The PDK used here is ASAP7 with modified .lib files: the timing, capacitance and power values were changed, while the .lef, .gds and wire RC files are unchanged. All results below are for the modified .lib, and differ from what the original PDK gives.

`config.mk`:
```
export PLATFORM = asap7
export DESIGN_NAME = misr4
export DESIGN_NICKNAME = d
export VERILOG_FILES = /design/src/rtl/trojan_chk_pkg.sv /design/src/rtl/trojan_vector_checker_misr4.sv
export SDC_FILE = /design/constraint.sdc
export NUM_CORES = 1
export LEC_CHECK = 0
export ABC_AREA = 1
export BUFFER_PORTS_ARGS = -buffer_cell BUFx4_ASAP7_75t_R
export CAP_MARGIN = 40
export CORE_AREA = 1 1 5.1 5.3
export CORNER = TC
export CTS_CLUSTER_DIAMETER = 20
export CTS_CLUSTER_SIZE = 40
export DETAILED_ROUTE_END_ITERATION = 10
export DIE_AREA = 0 0 6.1 6.3
export GPL_TIMING_DRIVEN = 0
export PLACE_DENSITY_LB_ADDON = 0.3
export SETUP_SLACK_MARGIN = 30.0
export SLEW_MARGIN = 5
export SYNTH_ARGS = -nofsm -noshare
export SYNTH_HDL_FRONTEND = slang
export SYNTH_SLANG_ARGS = --single-unit
export TC_NLDM_LIB_FILES = /design/modified/asap7sc7p5t_AO_RVT_TT_nldm_211120.lib /design/modified/asap7sc7p5t_INVBUF_RVT_TT_nldm_220122.lib /design/modified/asap7sc7p5t_OA_RVT_TT_nldm_211120.lib /design/modified/asap7sc7p5t_SIMPLE_RVT_TT_nldm_211120.lib /design/modified/asap7sc7p5t_SEQ_RVT_TT_nldm_220123.lib
```
`constraint.sdc`:
```
# times in ps, capacitances in fF
create_clock -name clk -period 281 [get_ports clk]
set_input_delay 70.25 -clock clk [delete_from_list [all_inputs] [get_ports clk]]
set_output_delay 70.25 -clock clk [all_outputs]
set_load 1 [all_outputs]
```
`src/rtl/trojan_chk_pkg.sv`:
```
// Shared constants, FSM encoding and golden/MISR functions for the vector checker.
package trojan_chk_pkg;

    localparam int unsigned MISR_W   = 4;
    localparam int unsigned IDX_W    = 3;
    localparam int unsigned NUM_VEC  = 8;
    localparam int unsigned CNT_W    = 4;
    localparam int unsigned SETTLE_W = 4;

    // x^4+x^3+1: rotate left, with s3 also folded back into bit 3
    localparam logic [MISR_W-1:0] MISR_FB_MASK = 4'b1000;

    localparam int unsigned RESP_E = 3;
    localparam int unsigned RESP_F = 2;
    localparam int unsigned RESP_G = 1;
    localparam int unsigned RESP_H = 0;

    typedef enum logic [1:0] {
        ST_IDLE    = 2'd0,
        ST_APPLY   = 2'd1,
        ST_CAPTURE = 2'd2,
        ST_FINISH  = 2'd3
    } state_t;

    // Expected {E,F,G,H} for vector idx = {A,B,C}
    function automatic logic [MISR_W-1:0] golden_resp(input logic [IDX_W-1:0] idx);
        logic a, b, c;
        logic [MISR_W-1:0] r;
        a = idx[2];
        b = idx[1];
        c = idx[0];
        r         = '0;
        r[RESP_E] = a & b;
        r[RESP_F] = a | c;
        r[RESP_G] = ~c;
        r[RESP_H] = a & b & c;
        return r;
    endfunction

    function automatic logic [MISR_W-1:0] misr_step(input logic [MISR_W-1:0] s,
                                                    input logic [MISR_W-1:0] r);
        return {s[MISR_W-2:0], s[MISR_W-1]} ^ (MISR_FB_MASK & {MISR_W{s[MISR_W-1]}}) ^ r;
    endfunction

endpackage

```
`src/rtl/trojan_vector_checker_misr4.sv`:
```
// 4-bit MISR compacting captured responses; reset and load both restore the seed.
module misr4
    import trojan_chk_pkg::*;
(
    input  logic              clk,
    input  logic              rst,
    input  logic              load,
    input  logic [MISR_W-1:0] seed,
    input  logic              en,
    input  logic [MISR_W-1:0] r,
    output logic [MISR_W-1:0] sig
);

    logic [MISR_W-1:0] r_sig;

    always_ff @(posedge clk) begin
        if (rst || load) begin
            r_sig <= seed;
        end else if (en) begin
            r_sig <= misr_step(r_sig, r);
        end
    end

    assign sig = r_sig;

endmodule

```
`asap7_excerpts/config.mk`:
```
# Some lines of asap7/config.mk
# A value set with ?= is a default, which the design's own settings replace.
export DONT_USE_CELLS          = *x1p*_ASAP7* *xp*_ASAP7*
export DONT_USE_CELLS          += SDF* ICG*
export MIN_ROUTING_LAYER       ?= M2
export MIN_CLK_ROUTING_LAYER   ?= M4
export MAX_ROUTING_LAYER       ?= M7
```
`asap7_excerpts/tech.lef`:
```
# Some lines of asap7/lef/asap7_tech_1x_201209.lef
LAYER M1
  TYPE ROUTING ;
  DIRECTION VERTICAL ;
  PITCH 0.036 ;
  WIDTH 0.018 ;
END M1
LAYER M2
  TYPE ROUTING ;
  DIRECTION HORIZONTAL ;
  WIDTH 0.018 ;
  PITCH 0.045 0.036 ;
END M2
LAYER M3
  TYPE ROUTING ;
  DIRECTION VERTICAL ;
  PITCH 0.036 ;
  WIDTH 0.018 ;
END M3
LAYER M4
  TYPE ROUTING ;
  DIRECTION HORIZONTAL ;
  PITCH 0.048 ;
  WIDTH 0.024 ;
END M4
LAYER M5
  TYPE ROUTING ;
  DIRECTION VERTICAL ;
  PITCH 0.048 ;
  WIDTH 0.024 ;
END M5
LAYER M6
  TYPE ROUTING ;
  DIRECTION HORIZONTAL ;
  PITCH 0.064 ;
  WIDTH 0.032 ;
END M6
LAYER M7
  TYPE ROUTING ;
  DIRECTION VERTICAL ;
  PITCH 0.064 ;
  WIDTH 0.032 ;
  TYPE ROUTING ;
  DIRECTION VERTICAL ;
END M7
# Some lines of asap7/lef/asap7sc7p5t_28_R_1x_220121a.lef
SITE asap7sc7p5t
  CLASS CORE ;
  SIZE 0.054 BY 0.270 ;
END asap7sc7p5t
```
`asap7_excerpts/setRC.tcl`:
```
# Some lines of asap7/setRC.tcl
# Resistance in kohm and capacitance in fF, per um of wire. Final timing uses extracted values instead.
set_layer_rc -layer M2 -resistance 4.62311E-02 -capacitance 1.84542E-01
set_layer_rc -layer M3 -resistance 3.63251E-02 -capacitance 1.53955E-01
set_layer_rc -layer M4 -resistance 2.03083E-02 -capacitance 1.89434E-01
set_layer_rc -layer M5 -resistance 1.93005E-02 -capacitance 1.71593E-01
set_layer_rc -layer M6 -resistance 1.18619E-02 -capacitance 1.76146E-01
set_layer_rc -layer M7 -resistance 1.25311E-02 -capacitance 1.47030E-01
set_wire_rc -signal -resistance 3.23151E-02 -capacitance 1.73323E-01
set_wire_rc -clock -resistance 5.13971E-02 -capacitance 1.44549E-01
```
`asap7_excerpts/modified/cells.lib`:
```
/* modified .lib (not the original values) */
/* Excerpt of the modified library that the flow read. It holds, for a selection of cell families,
   the type with the most instances after synthesis (run 1). Some cells of the worst setup path
   after layout (run 1) are included. Delay tables are given for some arcs of that path, cut to the
   rows and columns near its slews and loads. Further tables are examples, with their first few
   index points only. Units and nominal conditions, the same in each file, are given once. Other
   cells, attributes and tables are omitted. */
/* /design/modified/asap7sc7p5t_AO_RVT_TT_nldm_211120.lib (modified) */
library (asap7sc7p5t_AO_RVT_TT_nldm_211120) {
  delay_model : table_lookup;
  capacitive_load_unit (1,ff);
  leakage_power_unit : "1pW";
  time_unit : "1ps";
  voltage_unit : "1V";
  nom_voltage : 0.7;
  lu_table_template (delay_template_7x7_x1) {
    variable_1 : input_net_transition;
    variable_2 : total_output_net_capacitance;
  }
  power_lut_template (power_template_7x7_x1) {
    variable_1 : input_transition_time;
    variable_2 : total_output_net_capacitance;
  }
  cell (AOI21x1_ASAP7_75t_R) {
    area : 0.11664;
    leakage_power () {
      value : 119.341;
    }
    pin (Y) {
      direction : output;
      function : "(!A1 * !B) + (!A2 * !B)";
      timing () {
        related_pin : "A1";
        timing_sense : negative_unate;
        timing_type : combinational;
        cell_rise (delay_template_7x7_x1) {
          index_1 ("5, 10");
          index_2 ("0.36, 0.72");
          values ( \
            "5.92127, 7.02863", \
            "6.8251, 7.92194" \
          );
        }
      }
      internal_power () {
        related_pin : "B";
        when : "(!A1 * !A2)";
        rise_power (power_template_7x7_x1) {
          index_1 ("5, 10, 20");
          index_2 ("0.36, 0.72, 1.44");
          values ( \
            "0.400778, 0.407014, 0.414624", \
            "0.391701, 0.399457, 0.406474", \
            "0.391287, 0.391191, 0.393625" \
          );
        }
      }
    }
    pin (A1) {
      direction : input;
      capacitance : 1.1459;
    }
    pin (A2) {
      direction : input;
      capacitance : 0.992188;
    }
    pin (B) {
      direction : input;
      capacitance : 1.1684;
    }
  }
}
/* /design/modified/asap7sc7p5t_INVBUF_RVT_TT_nldm_220122.lib (modified) */
library (asap7sc7p5t_INVBUF_RVT_TT_nldm_211120) {
  lu_table_template (delay_template_7x7_x1) {
    variable_1 : input_net_transition;
    variable_2 : total_output_net_capacitance;
  }
  cell (BUFx4_ASAP7_75t_R) {
    area : 0.10206;
    pin (Y) {
      direction : output;
      function : "A";
      timing () {
        related_pin : "A";
        timing_sense : positive_unate;
        timing_type : combinational;
        cell_rise (delay_template_7x7_x1) {
          index_1 ("20, 40");
          index_2 ("2.88, 5.76");
          values ( \
            "22.3124, 25.2448", \
            "27.4202, 30.3529" \
          );
        }
      }
    }
    pin (A) {
      direction : input;
      capacitance : 0.474101;
    }
  }
  cell (BUFx6f_ASAP7_75t_R) {
    area : 0.1458;
    leakage_power () {
      value : 462.477;
    }
    pin (Y) {
      direction : output;
      function : "A";
    }
    pin (A) {
      direction : input;
      capacitance : 1.05853;
    }
  }
  cell (INVx1_ASAP7_75t_R) {
    area : 0.04374;
    leakage_power () {
      value : 49.1124;
    }
    pin (Y) {
      direction : output;
      function : "!A";
      timing () {
        related_pin : "A";
        timing_sense : negative_unate;
        timing_type : combinational;
        cell_rise (delay_template_7x7_x1) {
          index_1 ("20, 40");
          index_2 ("0.72, 1.44, 2.88");
          values ( \
            "12.1729, 16.032, 22.2228", \
            "16.4744, 21.7335, 29.6479" \
          );
        }
      }
    }
    pin (A) {
      direction : input;
      capacitance : 0.725316;
    }
  }
}
/* /design/modified/asap7sc7p5t_SIMPLE_RVT_TT_nldm_211120.lib (modified) */
library (asap7sc7p5t_SIMPLE_RVT_TT_nldm_211120) {
  lu_table_template (delay_template_7x7_x1) {
    variable_1 : input_net_transition;
    variable_2 : total_output_net_capacitance;
  }
  power_lut_template (power_template_7x7_x1) {
    variable_1 : input_transition_time;
    variable_2 : total_output_net_capacitance;
  }
  cell (AND2x2_ASAP7_75t_R) {
    area : 0.08748;
    leakage_power () {
      value : 202.211;
    }
    pin (Y) {
      direction : output;
      function : "(A * B)";
      timing () {
        related_pin : "A";
        timing_sense : positive_unate;
        timing_type : combinational;
        cell_rise (delay_template_7x7_x1) {
          index_1 ("5, 10");
          index_2 ("1.44, 2.88");
          values ( \
            "11.5767, 13.7115", \
            "12.2984, 14.4267" \
          );
        }
      }
    }
    pin (A) {
      direction : input;
      capacitance : 0.473659;
    }
    pin (B) {
      direction : input;
      capacitance : 0.515796;
    }
  }
  cell (NAND2x2_ASAP7_75t_R) {
    area : 0.1458;
    leakage_power () {
      value : 333.922;
    }
    pin (Y) {
      direction : output;
      function : "(!A) + (!B)";
      timing () {
        related_pin : "A";
        timing_sense : negative_unate;
        timing_type : combinational;
        cell_rise (delay_template_7x7_x1) {
          index_1 ("5, 10, 20");
          index_2 ("1.44, 2.88, 5.76");
          values ( \
            "6.59712, 8.54022, 12.1981", \
            "7.68096, 9.59757, 13.3696", \
            "10.0135, 11.9616, 15.703" \
          );
        }
      }
      internal_power () {
        related_pin : "B";
        rise_power (power_template_7x7_x1) {
          index_1 ("5, 10, 20");
          index_2 ("1.44, 2.88, 5.76");
          values ( \
            "0.491669, 0.510533, 0.530359", \
            "0.472103, 0.48959, 0.504486", \
            "0.451751, 0.463981, 0.480136" \
          );
        }
      }
    }
    pin (A) {
      direction : input;
      capacitance : 1.88361;
    }
    pin (B) {
      direction : input;
      capacitance : 1.99873;
    }
  }
  cell (OR2x2_ASAP7_75t_R) {
    area : 0.08748;
    leakage_power () {
      value : 268.833;
    }
    pin (Y) {
      direction : output;
      function : "(A) + (B)";
      timing () {
        related_pin : "A";
        timing_sense : positive_unate;
        timing_type : combinational;
        cell_rise (delay_template_7x7_x1) {
          index_1 ("5, 10");
          index_2 ("1.44, 2.88");
          values ( \
            "11.7748, 13.9218", \
            "12.8975, 15.0547" \
          );
        }
      }
    }
    pin (A) {
      direction : input;
      capacitance : 0.618195;
    }
    pin (B) {
      direction : input;
      capacitance : 0.635332;
    }
  }
  cell (XNOR2x2_ASAP7_75t_R) {
    area : 0.16038;
    leakage_power () {
      value : 316.96;
    }
    pin (Y) {
      direction : output;
      function : "(A * B) + (!A * !B)";
      timing () {
        related_pin : "A";
        timing_sense : positive_unate;
        timing_type : combinational;
        when : "B";
        cell_rise (delay_template_7x7_x1) {
          index_1 ("5, 10");
          index_2 ("1.44, 2.88, 5.76");
          values ( \
            "17.8753, 20.892, 26.0726", \
            "18.8178, 21.8341, 27.0158" \
          );
        }
      }
    }
    pin (A) {
      direction : input;
      capacitance : 0.84621;
    }
    pin (B) {
      direction : input;
      capacitance : 0.818103;
    }
  }
}
/* /design/modified/asap7sc7p5t_SEQ_RVT_TT_nldm_220123.lib (modified) */
library (asap7sc7p5t_SEQ_RVT_TT_nldm_220123) {
  lu_table_template (delay_template_7x7) {
    variable_1 : input_net_transition;
    variable_2 : total_output_net_capacitance;
  }
  power_lut_template (passive_power_template_7x1) {
    variable_1 : input_transition_time;
  }
  cell (DFFHQNx1_ASAP7_75t_R) {
    area : 0.2916;
    leakage_power () {
      value : 268.792;
    }
    pin (QN) {
      direction : output;
      function : "IQN";
      timing () {
        related_pin : "CLK";
        timing_sense : non_unate;
        timing_type : rising_edge;
        cell_fall (delay_template_7x7) {
          index_1 ("5, 10");
          index_2 ("1.44, 2.88, 5.76");
          values ( \
            "31.39, 36.5458, 44.2501", \
            "32.4672, 37.6235, 45.3281" \
          );
        }
      }
    }
    pin (CLK) {
      direction : input;
      capacitance : 0.526957;
      internal_power () {
        when : "(!D * !QN)";
        fall_power (passive_power_template_7x1) {
          index_1 ("5, 10");
          values ( \
            "0.820587, 0.815679" \
          );
        }
      }
    }
    pin (D) {
      direction : input;
      capacitance : 0.620292;
    }
    ff (IQN,IQNN) {
      clocked_on : "CLK";
      next_state : "!D";
    }
  }
}
```
(results with the modified .lib)
* The excerpt's cells in the synthesized netlist (run 1)
** Instances and area
- AOI21x1 :: number 8, total area 0.933 um^2
- INVx1 :: number 7, total area 0.306 um^2
- DFFHQNx1 :: number 4, total area 1.166 um^2
- NAND2x2 :: number 4, total area 0.583 um^2
- XNOR2x2 :: number 3, total area 0.481 um^2
- AND2x2 :: number 3, total area 0.262 um^2
- BUFx6f :: number 1, total area 0.146 um^2
- OR2x2 :: number 1, total area 0.087 um^2
- other types (5) :: number 9, total area 0.802 um^2
- total :: number 40, total area 4.768 um^2

* Cell delays on the worst setup path of the routed design (run 1)
With extracted wires. A load is pins plus wire; the timer also models wire resistance, so a delay can differ from the table's value at that load.
** Start of the path
- Kind :: reg-to-output
- Clock arrival at the launching flip-flop :: 25.4 ps
** Arc by arc
- DFFHQNx1 :: timing arc CLK to QN, transitions rise to fall, wire delay to the input 0.0 ps, input slew 7.7 ps, output load 3.19 fF, cell delay 37.9 ps
- INVx1 :: timing arc A to Y, transitions fall to rise, wire delay to the input 0.2 ps, input slew 23.3 ps, output load 1.56 fF, cell delay 17.5 ps
- BUFx4 :: timing arc A to Y, transitions rise to rise, wire delay to the input 0.1 ps, input slew 20.7 ps, output load 1.16 fF, cell delay 20.7 ps
** At the end point
- Arrival :: 101.9 ps
- Required time :: 210.8 ps
- Path slack :: 108.9 ps

(results with the modified .lib)
==> metrics.txt, run 1 <==
outcome completed; final hold vios 0; power per standard cell area 10300 mW/mm2; DRC 0; pin count of the biggest net entering global routing 9; M2 Routed Length between 20 and 30 um; n_diodes 0; H-tree levels 1; Comb pwr share 0.360; Switch Pwr about 19 uW; DP Wirelength 67.3 um; die area a little under 40 um2; Int Power approximately 57 uW; Synth top area share 0.245; switching share of power 0.254; asr flop ratio synth 0; Area growth syn-to-layout 55.0%; top cells by count, synth AOI21x1 (8), INVx1 (7), DFFHQNx1 (4), NAND2x1 (4), NAND2x2 (4); post-synthesis sequential area ratio 0.245; post-synthesis cell count 40; Max Clock Freq approximately 5800 MHz; Pre-antenna DRT Iters 1; Max Clock Skew around 1.2 ps; via count approximately 350; fin crit period roughly 170 ps; # setup viols final 0; Starting Density 0.291; syn nets 52; crit path launch type flip-flop; gr usage total 0.0285; Largest register FFs 4; Setup Buffers After CTS 0; M3 WL post-DR about 30 um; placer congestion estimate around 0.46; later-pin clock latency in the skew report 26 ps; vias in the first global route between 300 and 400; crit path cell chain INVx1, BUFx4; num rows 15; CP delay by family, top buffers and inverters; DR WL M4 14 um; maximum VDD drop approximately 2.4 mV; critical path's largest stage delay roughly 38 ps; area leader, netlist DFFHQNx1; wirelength, routed just under 80 um; dpl cell area slightly above 7 um2; io pins 16; YS warnings 1; share of layout cells above drive strength 1 0.569; post-route cell area 7.39 um2; synth top area cells DFFHQNx1 (24%), AOI21x1 (20%), NAND2x2 (12%); most frequent cell after synthesis AOI21x1; Worst EP required between 200 and 250 ps; Slew @ Worst Pin approximately 26 ps; crit path max fanout 3; CP max-delay cell DFFHQNx1; crit path DAT 102 ps; Static Leakage between 0.007 and 0.008 uW; # resized after CTS 0; clk sinks 4; port bufs 15; DR iter-0 viols 0; core area between 15 and 20 um2; Setup crit end kind output port; Rel. slew slack 0.919; CP Class flip-flop to output port; Final nets slightly above 70; grt total ovfl 0; Clock transition at path regs approximately 8.5 ps; Mapped Area between 4 and 5 um2; fin crit share 0.613; remaining antenna violation count 0; first-pass GRT wire length ~130 um; wire length per cell between 0.8 and 0.9 um; RSZ-0062 raised after global routing no; Clock Tree Root BUFx2; synthesis-stage register bit count 4; Cell variety after synth 13; die height 6.30 um; hold_buf cts 0; Slew Limit Fails 0; setup total negative slack 0 ps; TritonCTS clock tree built; syn_area_per_cell around 0.12 um2; Vias/cell just under 4; Primary FF master, synth DFFHQNx1; Worst Hold Class flip-flop to flip-flop; clock share of power 0.243; sequential share of power 0.397; worst path buffer plus inverter count 2; Die Wd just over 6 um; fill cell count 97; Power, Total 76.2 uW; clk buf depth 2; Max Cap Viol 0; CTS Buf Count 3
cell type report:
type / count / area (um2) / area share
sequential: 4 / 1.17 / 0.158
inverter: 10 / 0.496 / 0.0671
multi-input combinational: 25 / 2.96 / 0.400
tap: 30 / 0.875 / 0.118
timing repair buffer: 15 / 1.53 / 0.207
buffer: 1 / 0.146 / 0.0197
clock buffer: 3 / 0.219 / 0.0296
per-stage QoR:
step / utilization / setup WS, ps / std cells / hold WS (ps)
3_5_place_dp: 0.437 / 123 / 85 / 43.7
3_3_place_gp: 0.437 / 124 / 85 / 43.6
5_1_grt: 0.451 / 105 / 88 / 45.1
6_report: 0.451 / 109 / 88 / 43.5
4_1_cts: 0.451 / 108 / 88 / 43.8
2_1_floorplan: - / 147 / 40 / 42.2
power by group through the flow:
stage | Combinational, uW | Sequential, uW | Clock, uW
floorplan | 18.6 | 30.5 | 0
global placement | 27.6 | 30.7 | 0
detailed placement | 27.7 | 30.7 | 0
CTS | 27.7 | 30.3 | 18.7
global route | 28.5 | 30.4 | 20.0
finish | 27.4 | 30.3 | 18.5
placed cells by master, fill, tap and decap left out:
cell      count
AOI21x1       8
INVx1         7
INVx2         2
AND2x2        3
NAND2x1       4
DFFHQNx1      4
BUFx2         3
XNOR2x2       3
NAND2x2       4
BUFx6f        1
XOR2x1        1
AND3x1        1
OR2x2         1
INVx3         1
BUFx4        15
layer usage:
metal,part of all wire,global-route usage,up-vias
M6,0,0,0
M5,0.065,0.0120,0
M2,0.32,0.0481,168
M1,-,-,153
M4,0.18,0.0401,8
M7,0,0,-
M3,0.39,0.0448,18
cells by family (layout without fill, tap and decap cells):
kind of cell	Yosys count	after routing	share of synthesized area
and+or+nand+nor	13	13	0.287
AOI/OAI and AO/OA	8	8	0.196
DFF	4	4	0.245
xor gates and xnor gates	4	4	0.138
buffers and inverters	11	29	0.135
worst register-to-register path: cells and delay by family (launching register included):
family | cells | stage delay [ps]
DFF | 1 | 38
and+or+nand+nor | 4 | 37
xor gates and xnor gates | 1 | 24
final timing paths:
check                                       from                to  slack [ps]  cells past startpoint
worst min register to register  sig[1]$_DFFE_PP_  sig[1]$_DFFE_PP_          44                      2
worst min-delay path            sig[1]$_DFFE_PP_  sig[1]$_DFFE_PP_          44                      2
worst max-delay path            sig[3]$_DFFE_PP_            sig[3]         109                      2
worst max register to register  sig[3]$_DFFE_PP_  sig[3]$_DFFE_PP_         176                      5
Power figures use the tool's default switching activity.
==> run 2, diff against run 1 <==
==> constraint.sdc (replaced) <==
# times in ps, capacitances in fF
create_clock -name clk -period 170 [get_ports clk]
set_input_delay 42.5 -clock clk [delete_from_list [all_inputs] [get_ports clk]]
set_output_delay 42.5 -clock clk [all_outputs]
set_load 1 [all_outputs]
(results with the modified .lib)
==> metrics.txt, run 2 (synthesis results as in run 1) <==
power per standard cell area 17000 mW/mm2 (+65%); Post-Place Cells 85 (unchanged); Rel. slew slack 0.919 (about the same); share of layout cells above drive strength 1 0.593 (+0.0243); outcome completed; H-tree levels 1 (unchanged); gr usage total 0.0290 (+0.000577); later-pin clock latency in the skew report 26 ps (about the same); via count 346 (-0.29%); grt total ovfl 0 (unchanged); Vias/cell 3.89 (-1.4%); maximum VDD drop 3.91 mV (+65%); die area 38.4 um2 (unchanged); Largest register FFs 4 (unchanged); num rows 15 (unchanged); Area growth syn-to-layout 57.2%; pin count of the biggest net entering global routing 9 (unchanged); remaining antenna violation count 0 (unchanged); Static Leakage 0.00752 uW (+1.9%); RSZ-0062 raised after global routing no; PnR worst setup slack 34.4 ps (-74.4 ps); most common cell after layout, fill and taps aside BUFx4; Setup crit end kind output port; CP Class flip-flop to output port; core area 16.4 um2 (unchanged); Max Cap Viol 0 (unchanged); Clock Tree Root BUFx2; DR iter-0 viols 0 (unchanged); r2r worst-path depth 6 (+1); final core utilization 0.457 (+0.00622); n_diodes 0 (unchanged); Starting Density 0.291 (unchanged); clk sinks 4 (unchanged); setup total negative slack 0 ps (unchanged); crit path launch type flip-flop; # setup viols final 0 (unchanged); first-pass GRT wire length 133 um (+2.3%); Worst Hold Class input pin to flip-flop; Cell Count, Final, Fillers Out 89 (+1.1%); Die Wd 6.10 um (unchanged); vias in the first global route 367 (+3.1%); Placement Setup Slack 39.5 ps (-83.2 ps); wirelength, routed 78 um (+1.3%); Slew Limit Fails 0 (unchanged); io pins 16 (unchanged); Max Clock Skew 1.17 ps (-0.00580 ps); TritonCTS clock tree built; Final nets 73 (+1.4%); clk buf depth 2 (unchanged); port bufs 15 (unchanged); DRC 0 (unchanged); Clock transition at path regs 9 ps (about the same); CTS Buf Count 3 (unchanged); die height 6.30 um (unchanged); fin crit share 0.797; final hold vios 0 (unchanged); commonest non-fill, non-tap cells in the layout BUFx4 (15), AOI21x1 (8), INVx1 (6); fin crit period about 140 ps; wire length per cell 0.876 um (+0.16%); crit path DAT 93 ps (-9 ps); DP Wirelength 67.3 um (unchanged); Pre-antenna DRT Iters 1 (unchanged); Hold Path Cell Cnt 3 (+1); Max Clock Freq 7380 MHz; fill cell count 101 (+4.1%); placer congestion estimate 0.457 (unchanged); crit path max fanout 3 (unchanged); Worst EP required 128 ps (-83 ps); Slew @ Worst Pin 25.8 ps (+0.00662 ps)
[run 2: cell types whose count changed in the layout (fill, tap and decap cells not counted), sizes merged]
cell / delta
BUF: +1
[run 2: where the power goes]
part | switching (uW) | internal, uW
clock | 11.8 | 18.8
combinational | 17.4 | 29.9
sequential | 3.19 | 46.5
[run 2: critical path, cell delays in order, from the launching register on]
cell and delay [ps]:
DFFHQNx1 37, INVx1 10, BUFx4 20
[run 2: final timing paths]
kind / from / to / slack, ps
hold reg to reg: sig[1]$_DFFE_PP_ / sig[1]$_DFFE_PP_ / 44
setup reg to reg: sig[3]$_DFFE_PP_ / sig[3]$_DFFE_PP_ / 53
hold / removal: seed[2] / sig[2]$_DFFE_PP_ / 40
setup / recovery: sig[2]$_DFFE_PP_ / sig[2] / 34
[run 2: metal layers]
metal,vias to the layer above,routed length [um],track usage
M6,0,0,0
M7,-,0,0
M4,8,14,0.0413
M5,0,5,0.0120
M3,18,31,0.0472
M2,166,26,0.0470
M1,154,-,-
[run 2: repair_timing]
action                     4_1_cts  5_1_grt
setup buffers                    1        0
hold buffers                     0        0
resized for setup                1        0
setup endpoints to repair        1        0
[run 2: per-stage QoR]
stage / cell area, um2 / total power (uW) / hold WS, ps
after floorplan: 4.77 / 81.1 / 42.2
after global placement: 7.17 / 96.4 / 43.6
after detailed placement: 7.17 / 96.5 / 43.7
after CTS: 7.49 / 129 / 40.3
after global routing: 7.49 / 132 / 39.9
final: 7.49 / 128 / 40.3
[run 2: cell type report]
cell class	count	area, um2	area share
flip-flops and latches	4	1.17	0.156
plain buffers	1	0.146	0.0195
multi-input cells	25	2.96	0.395
clock buffers	3	0.219	0.0292
inverters	10	0.510	0.0681
well taps	30	0.875	0.117
repair buffers	16	1.62	0.216
==> run 3, diff against run 2 <==
==> constraint.sdc (replaced) <==
# times in ps, capacitances in fF
create_clock -name clk -period 120 [get_ports clk]
set_input_delay 30 -clock clk [delete_from_list [all_inputs] [get_ports clk]]
set_output_delay 30 -clock clk [all_outputs]
set_load 1 [all_outputs]
(results with the modified .lib)
==> metrics.txt, run 3 (synthesis results as in run 1) <==
die height 6.30 um (unchanged); power per standard cell area 23700 mW/mm2 (+39%); startpoint of the worst hold path seed[1]; grt total ovfl 0 (unchanged); wirelength, routed 79 um (+1.3%); commonest non-fill, non-tap cells in the layout BUFx4 (11), AOI21x1 (8), INVx1 (5), BUFx3 (5); most common cell after layout, fill and taps aside BUFx4; first-pass GRT wire length 157 um (+18%); DR iter-0 viols 1 (+1); crit path launch type flip-flop; # setup viols final 0 (unchanged); Setup crit end kind output port; later-pin clock latency in the skew report 26 ps (about the same); vias in the first global route 422 (+15%); TritonCTS clock tree built; Max Clock Freq roughly 8700 MHz; pin count of the biggest net entering global routing 9 (unchanged); setup total negative slack 0 ps (unchanged); RSZ-0062 raised after global routing yes; H-tree levels 1 (unchanged); fin crit period ~120 ps; Final nets 78 (+6.8%); Area growth syn-to-layout 71.5%; Clock transition at path regs 8 ps (about the same); fin crit share 0.961; final hold vios 0 (unchanged); crit path cell chain INVx1, BUFx4f; Slew @ Worst Pin 26.3 ps (+0.449 ps); core area 16.4 um2 (unchanged); hold path endpoint sig[1]$_DFFE_PP_; Largest register FFs 4 (unchanged); Slew Limit Fails 0 (unchanged); Min Hold Slack 28.2 ps (-12.1 ps); CP max-delay cell DFFHQNx1; Max Clock Skew 1.10 ps (-0.0711 ps); CTS Buf Count 3 (unchanged); Critical R2R Launch sig[3]$_DFFE_PP_; Vias/cell 3.80 (-2.3%); gr usage total 0.0335 (+0.00443); DRC 0 (unchanged); Clock Tree Root BUFx2; CP delay by family, top flip-flops; r2r worst-path depth 6 (unchanged); num rows 15 (unchanged); io pins 16 (unchanged); Worst EP required 90 ps (-38 ps); Rel. slew slack 0.918 (-0.00140); Max Cap Viol 0 (unchanged); remaining antenna violation count 0 (unchanged); share of layout cells above drive strength 1 0.641 (+0.0474); wire length per cell 0.840 um (-4.1%); clk sinks 4 (unchanged); critical path's largest stage delay 34 ps (-4 ps); maximum VDD drop 5.75 mV (+47%); placer congestion estimate 0.457 (unchanged); port bufs 15 (unchanged); via count 357 (+3.2%); n_diodes 0 (unchanged); die area 38.4 um2 (unchanged); worst path buffer plus inverter count 2 (unchanged); Static Leakage 0.00851 uW (+13%); CP Class flip-flop to output port; crit path DAT 85 ps (-8 ps); Starting Density 0.291 (unchanged); clk buf depth 2 (unchanged); crit path max fanout 3 (unchanged); Die Wd 6.10 um (unchanged); capturing point of the worst reg2reg path sig[3]$_DFFE_PP_; Pre-antenna DRT Iters 3 (+2); Hold Path Cell Cnt 3 (unchanged); R2R Setup Slk 5 ps (-48 ps); outcome completed; Worst Hold Class input pin to flip-flop; DP Wirelength 69.1 um (+2.7%); PnR worst setup slack 4.66 ps (-29.8 ps); Placement Setup Slack 2.00 ps (-37.5 ps)
[run 3: area by class of cell]
cell class | count | area (um2)
multi-input combinational | 25 | 2.96
timing repair buffer | 21 | 2.20
clock buffer | 3 | 0.219
fill | 93 | 8.22
buffer | 1 | 0.146
tap | 30 | 0.875
inverter | 10 | 0.612
sequential | 4 | 1.17
[run 3: routing by layer]
metal | global-route usage | wire length, um
M2 | 0.0583 | 25
M3 | 0.0594 | 36
M6 | 0 | 0
M7 | 0 | 0
M5 | 0.0174 | 5
M4 | 0.0321 | 11
[run 3: stage by stage]
stage                     cells  cell area (um2)   util  total power [uW]
after floorplan              40             4.87      -               116
after detailed placement     85             7.28  0.444               138
final                        94             8.18  0.499               194
after global routing         94             8.18  0.499               200
after CTS                    92             7.92  0.483               190
after global placement       85             7.28  0.444               138
[run 3: how the worst max path moves through the flow]
stage	from	to	slack [ps]	cells past startpoint
global placement	rst	sig[1]$_DFFE_PP_	3	6
finish	sig[0]$_DFFE_PP_	sig[0]	5	2
floorplan	sig[3]$_DFFE_PP_	sig[3]$_DFFE_PP_	18	5
CTS	sig[0]$_DFFE_PP_	sig[0]	2	2
detailed placement	rst	sig[2]$_DFFE_PP_	2	6
global route	sig[0]$_DFFE_PP_	sig[0]	0.2	2
[run 3: repair_timing]
item / CTS / global route
hold buffers: 0 / 0
pin swaps: 1 / 9
endpoints found under the setup margin: 5 / 8
cloned: 0 / 0
resized for setup: 5 / 2
setup buffers: 4 / 2
[run 3: worst reg2reg max path, stage delays in order, from the launching register on]
cell,delay (ps)
DFFHQNx1,34
BUFx3,18
XOR2x1,21
OR2x2,17
NAND2x2,7
NAND2x2,6
NAND2x2,5
[run 3: report_power, final]
group	leakage (uW)	switching (uW)	internal, uW	total (uW)
Combinational	0.00720	29.7	52.7	82.5
Sequential	0.00108	3.26	65.9	69.1
Clock	0.000231	15.4	26.5	42.0
